===== src/rtl/pow_sched_pkg.sv =====
// Shared types and helpers for the exponentiation scheduler.
package pow_sched_pkg;

  typedef enum logic [1:0] {IDLE, STEP, DONE} state_t;

  // Multiplicative identity that seeds the accumulator at the start of a job.
  localparam int unsigned ONE = 1;

  // Widest request vector rr_pick can search.
  localparam int unsigned MAX_CLIENT = 32;

  // Round-robin pick: first set bit of req, searching from rr+1 upward with wrap.
  // rr itself is checked last, so a client that was just served goes behind the others.
  function automatic int unsigned rr_pick(input logic [MAX_CLIENT-1:0] req,
                                          input int unsigned rr,
                                          input int unsigned nclient);
    int unsigned idx;
    logic        found;
    rr_pick = rr;
    found   = 1'b0;
    for (int unsigned i = 1; i <= MAX_CLIENT; i++) begin
      if (i <= nclient && !found) begin
        idx = rr + i;
        if (idx >= nclient) idx = idx - nclient;
        if (req[idx[4:0]]) begin
          rr_pick = idx;
          found   = 1'b1;
        end
      end
    end
  endfunction

endpackage


===== src/rtl/mult_w.sv =====
// Combinational W-bit multiplier; the product keeps only its low W bits.
module mult_w #(
  parameter int unsigned W = 16
) (
  input  logic [W-1:0] a,
  input  logic [W-1:0] b,
  output logic [W-1:0] o
);

  // Context width W truncates the product to the low W bits.
  assign o = a * b;

endmodule


===== src/rtl/pow_scheduler.sv =====
// Round-robin scheduler sharing one multiplier between NCLIENT x**n requesters.
// Each job runs square-and-multiply on the shared multiplier, one use per cycle.
module pow_scheduler
  import pow_sched_pkg::*;
#(
  parameter int unsigned NCLIENT = 4,
  parameter int unsigned W       = 16,
  parameter int unsigned NW      = 8
) (
  input  logic                  clk,
  input  logic                  nrst,
  input  logic [NCLIENT-1:0]    req,
  input  logic [NCLIENT*W-1:0]  x_in,
  input  logic [NCLIENT*NW-1:0] n_in,
  output logic [NCLIENT-1:0]    ack,
  output logic [NCLIENT-1:0]    done,
  output logic [W-1:0]          result,
  output logic                  busy
);

  localparam int unsigned CW = (NCLIENT > 1) ? $clog2(NCLIENT) : 1;

  state_t              r_state;
  state_t              w_state_nxt;
  logic [CW-1:0]       r_rr;
  logic [CW-1:0]       r_owner;
  logic [CW-1:0]       w_grant;
  logic [W-1:0]        r_acc;
  logic [W-1:0]        r_base;
  logic [W-1:0]        r_result;
  logic [W-1:0]        w_mul_a;
  logic [W-1:0]        w_mul_b;
  logic [W-1:0]        w_prod;
  logic [NW-1:0]       r_pw;
  logic [NCLIENT-1:0]  r_ack;
  logic [NCLIENT-1:0]  r_done;
  logic                w_start;
  logic                w_finish;

  // The single shared multiplier; operand selection stays in this module.
  mult_w #(.W(W)) u_mult (
    .a (w_mul_a),
    .b (w_mul_b),
    .o (w_prod)
  );

  // Next state, grant choice and multiplier operand mux.
  always_comb begin
    w_state_nxt = r_state;
    w_start     = 1'b0;
    w_finish    = 1'b0;
    w_grant     = CW'(rr_pick(MAX_CLIENT'(req), 32'(r_rr), NCLIENT));
    // Odd remaining exponent: multiply step acc*base, otherwise square step base*base.
    w_mul_a     = r_pw[0] ? r_acc : r_base;
    w_mul_b     = r_base;
    case (r_state)
      IDLE: begin
        if (|req) begin
          w_start     = 1'b1;
          w_state_nxt = STEP;
        end
      end
      STEP: begin
        if (r_pw == '0) begin
          w_finish    = 1'b1;
          w_state_nxt = DONE;
        end
      end
      DONE:    w_state_nxt = IDLE;
      default: w_state_nxt = IDLE;
    endcase
  end

  // Control state: FSM, round-robin pointer, handshake pulses and published result.
  always_ff @(posedge clk) begin
    if (!nrst) begin
      r_state  <= IDLE;
      r_rr     <= '0;
      r_ack    <= '0;
      r_done   <= '0;
      r_result <= '0;
    end else begin
      r_state <= w_state_nxt;
      r_ack   <= '0;
      r_done  <= '0;
      if (w_start) begin
        r_ack[w_grant] <= 1'b1;
        r_rr           <= w_grant;
      end
      if (w_finish) begin
        r_done[r_owner] <= 1'b1;
        r_result        <= r_acc;
      end
    end
  end

  // Job datapath: operand capture on grant, then one square or multiply per STEP cycle.
  always_ff @(posedge clk) begin
    if (w_start) begin
      r_acc   <= W'(ONE);
      r_base  <= x_in[w_grant*W +: W];
      r_pw    <= n_in[w_grant*NW +: NW];
      r_owner <= w_grant;
    end else if (r_state == STEP && r_pw != '0) begin
      if (r_pw[0]) begin
        r_acc   <= w_prod;
        r_pw[0] <= 1'b0;
      end else begin
        r_base <= w_prod;
        r_pw   <= r_pw >> 1;
      end
    end
  end

  assign ack    = r_ack;
  assign done   = r_done;
  assign result = r_result;
  assign busy   = (r_state != IDLE);

endmodule


===== config.mk =====
export PLATFORM = asap7
export DESIGN_NAME = pow_scheduler
export DESIGN_NICKNAME = d
export VERILOG_FILES = /design/src/rtl/pow_sched_pkg.sv /design/src/rtl/mult_w.sv /design/src/rtl/pow_scheduler.sv
export SDC_FILE = /design/constraint.sdc
export NUM_CORES = 1
export LEC_CHECK = 0
export ABC_CLOCK_PERIOD_IN_PS = 905
export BUFFER_PORTS_ARGS = -buffer_cell BUFx2_ASAP7_75t_R
export CAP_MARGIN = 40
export CORE_ASPECT_RATIO = 0.5
export CORE_MARGIN = 1
export CORE_UTILIZATION = 50
export CORNER = BC
export CTS_BUF_LIST = BUFx8_ASAP7_75t_R
export DETAILED_ROUTE_END_ITERATION = 16
export GPL_ROUTABILITY_DRIVEN = 1
export MAX_ROUTING_LAYER = M5
export PLACE_DENSITY_LB_ADDON = 0.05
export SYNTH_ARGS = -nofsm -noshare
export SYNTH_HDL_FRONTEND = slang
export SYNTH_SLANG_ARGS = --single-unit

===== constraint.sdc =====
# times in ps, capacitances in fF
create_clock -name clk -period 905 [get_ports clk]
set_input_delay 226.25 -clock clk [delete_from_list [all_inputs] [get_ports clk]]
set_output_delay 226.25 -clock clk [all_outputs]
set_load 1 [all_outputs]

==> impl_metrics.toml <==
[outcome]
status = "completed"

[synthesis]
synthCells = 986
ys.warnings.count = 1
syn_avg_cell_area_um2 = 0.1166
yosysSeqAreaShare_pct = 17.75
ys_types = 36
synth.ff_latch_count = 70
syn-num-nets = 1161
syn-cell-area_um2 = 115.0

[clock_tree]
worstSkewPairLatency_ps = 41
cts_tree = "done"
cts_setup_buffers = 0
cts.hold.buffers_added = 0
cts_resized = 0
cts_root_buf = "BUFx8"
clk_pin_slew_ps = 13
cts_sinks = 70
htreeDepth = 3
cts_buffer_depth = 2
cts_buffers = 9

[worst_setup_path]
critPathKind = "reg -> reg"
reg2reg_depth = 27
cp-start-kind = "flip-flop"
reg2reg_slack_ps = 180
reg2reg_to = "r_base[15]$_DFFE_PP_"
critical_path_peak_fanout = 23
cp.required_ps = 938
arrival_ps = 759
crit_path_end_kind = "flip-flop"
r2r-start = "r_pw[0]$_DFFE_PP_"

[drt]
drt_first_pass_iters = 4
post_drt_wl_per_cell_um = 2.433
avgViaCountPerCell = 7.452
final_antenna_net_count = 0
dr_wl_m3_um = 1195
drtIter0Drc = 187
wl_m2_um = 1159
dr_wl_m4_um = 365
drc_errors = 0
vias = 8503
wirelength_um = 2776

[grt]
grt-ovfl-total = 0
grt_util_all_layers_pct = 14.70
grt_max_degree = 40
grt_pass1_vias = 7965
grt_pass1_wl_um = 4297

[final_layout]
layout_common_cells = "160 x INVx1, 129 x NOR2x1, 126 x BUFx2, 79 x AO21x1, 73 x FAx1"
final_nets = 1233
n_antenna_cell = 0
drive_gt1_share_pct = 37.35
final_common_cell = "INVx1"
syn_to_final_growth_pct = 7.545

[place]
dp_hpwl_um = 2233
gp_congestion = 0.6781
port_buffers = 126

[floorplanning]
fp.dieW_um = 23.45
coreArea_um2 = 225.2
die_h_um = 12.72
io_pins = 127
rows = 39
die-area_um2 = 298.3
start_util_pct = 51.06

[hold_path]
min_path_type = "reg -> reg"
min_from = "r_owner[1]$_DFFE_PP_"
min_path_cells = 1
holdPathEnd = "done[0]$_SDFF_PN0_"

[sta]
fin_tns_setup_ps = 0
fin_crit_sh_pct = 80.16
drv_slew = 0
worstMarginPinSlew_ps = 175.2
grt_setup_unrepaired = "no"
finClkSkew_ps = 2.391
slew_headroom_pct = 45.26
setup_violations = 0
max_freq_mhz = 1378
hold_violations = 0
period_minus_slack_ps = 725.5

[flow_run]
maxCapViolCount = 0
==> layout make-up <==
type                       instances  area (µm²)
clock inverter                     5      0.3937
sequential                        70       20.41
inverter                         161       7.071
timing repair buffer             131       9.769
fill                            1261       101.5
clock buffer                      11       1.925
tap                               78       2.274
multi-input combinational        685       81.81
==> critical path, stage by stage, from the launching register on <==
cell      delay [ps]
DFFHQNx1          44
BUFx3             30
AND2x2            23
AO21x1            55
NOR2x1            28
FAx1              78
INVx1             21
AND3x1            21
AO21x1            11
AO22x1            16
AO32x1            20
XNOR2x2           27
XOR2x2            26
FAx1              29
INVx1             14
FAx1              26
INVx1             14
FAx1              27
MAJx2             27
MAJx2             19
AO221x1           24
OA21x2            20
AOI21x1            9
MAJx2             24
INVx1              7
MAJx2             19
XNOR2x1           18
OA211x2           21
==> through the flow <==
| step | utilization [%] | hold WS, ps | instance area (µm²) | worst slack (ps) | instances |
|---|---|---|---|---|---|
| 3_5_place_dp | 53.78 | 40.51 | 121.1 | 182.8 | 1124 |
| 6_report | 54.91 | 41.00 | 123.7 | 179.5 | 1141 |
| 4_1_cts | 54.81 | 40.95 | 123.4 | 185.0 | 1140 |
| 5_1_grt | 54.91 | 42.43 | 123.7 | 157.1 | 1141 |
| 2_1_floorplan | - | 38.35 | 115.0 | 236.5 | 986 |
| 3_3_place_gp | 53.78 | 40.22 | 121.1 | 190.4 | 1124 |
==> layer usage <==
layer	up-vias	share of wire, %	GRT usage, %
M1	3131	-	-
M2	4725	42	28.82
M3	565	43	19.97
M4	82	13	4.903
M5	0	2.0	1.625
M6	0	0	-
M7	-	0	-
==> kinds of logic (layout without fill, tap and decap cells) <==
| family | count (synthesis) | in the layout | share of synthesized area, % |
|---|---|---|---|
| simple gates | 297 | 297 | 22.84 |
| compound gates | 200 | 200 | 19.60 |
| buf+inv | 231 | 308 | 11.10 |
| xor+xnor | 98 | 98 | 13.81 |
| flops | 70 | 70 | 17.75 |
| fa+ha+maj | 90 | 90 | 14.90 |
==> synth_stat cells <==
master / number / area (µm²)
FAx1: 73 / 14.90
BUFx6f: 6 / 0.8748
AO21x1: 79 / 6.911
OR4x1: 2 / 0.2041
AO222x2: 14 / 2.449
INVx3: 1 / 0.07290
AO32x1: 4 / 0.4666
AND4x1: 2 / 0.2041
DFFHQNx1: 70 / 20.41
BUFx3: 10 / 0.8748
INVx1: 160 / 6.998
AO22x1: 3 / 0.3937
NOR2x1: 129 / 11.28
XOR2x1: 1 / 0.1750
OA21x2: 12 / 1.225
AOI221x1: 1 / 0.2041
OR3x1: 15 / 1.312
OR2x2: 22 / 1.925
BUFx2: 54 / 3.937
NOR2x2: 2 / 0.2916
XNOR2x1: 10 / 1.750
MAJx2: 17 / 2.231
XOR2x2: 28 / 4.491
AND3x1: 39 / 3.412
AO221x1: 11 / 1.604
XNOR2x2: 59 / 9.462
AOI21x1: 9 / 1.050
OA22x2: 5 / 0.7290
OA31x2: 1 / 0.2187
AND2x2: 40 / 3.499
NAND2x1: 44 / 3.849
OAI21x1: 9 / 1.050
NAND3x1: 1 / 0.1604
OR5x1: 1 / 0.1166
AOI211x1: 3 / 0.5249
OA211x2: 49 / 5.715
==> how the worst max path moves through the flow <==
stage                                   start                    to  slack (ps)  cells after the start
final                       r_pw[0]$_DFFE_PP_  r_base[15]$_DFFE_PP_         180                     27
after global routing        r_pw[0]$_DFFE_PP_  r_base[15]$_DFFE_PP_         157                     27
after CTS                 r_base[4]$_DFFE_PP_  r_base[15]$_DFFE_PP_         185                     23
after detailed placement  r_base[4]$_DFFE_PP_  r_base[15]$_DFFE_PP_         183                     23
after global placement    r_base[4]$_DFFE_PP_  r_base[15]$_DFFE_PP_         190                     23
after floorplan             r_pw[0]$_DFFE_PP_  r_base[15]$_DFFE_PP_         237                     26
==> sequential cells by signal (all words and copies together), names as in the netlist <==
register and flops:
r_base 16, r_pw 8, r_state 2, ack 4
result 16, done 4, r_rr 2, r_owner 2
r_acc 16
Power is not shown: default switching activity piles up to over one toggle a cycle in this logic, so the estimate is an artifact.
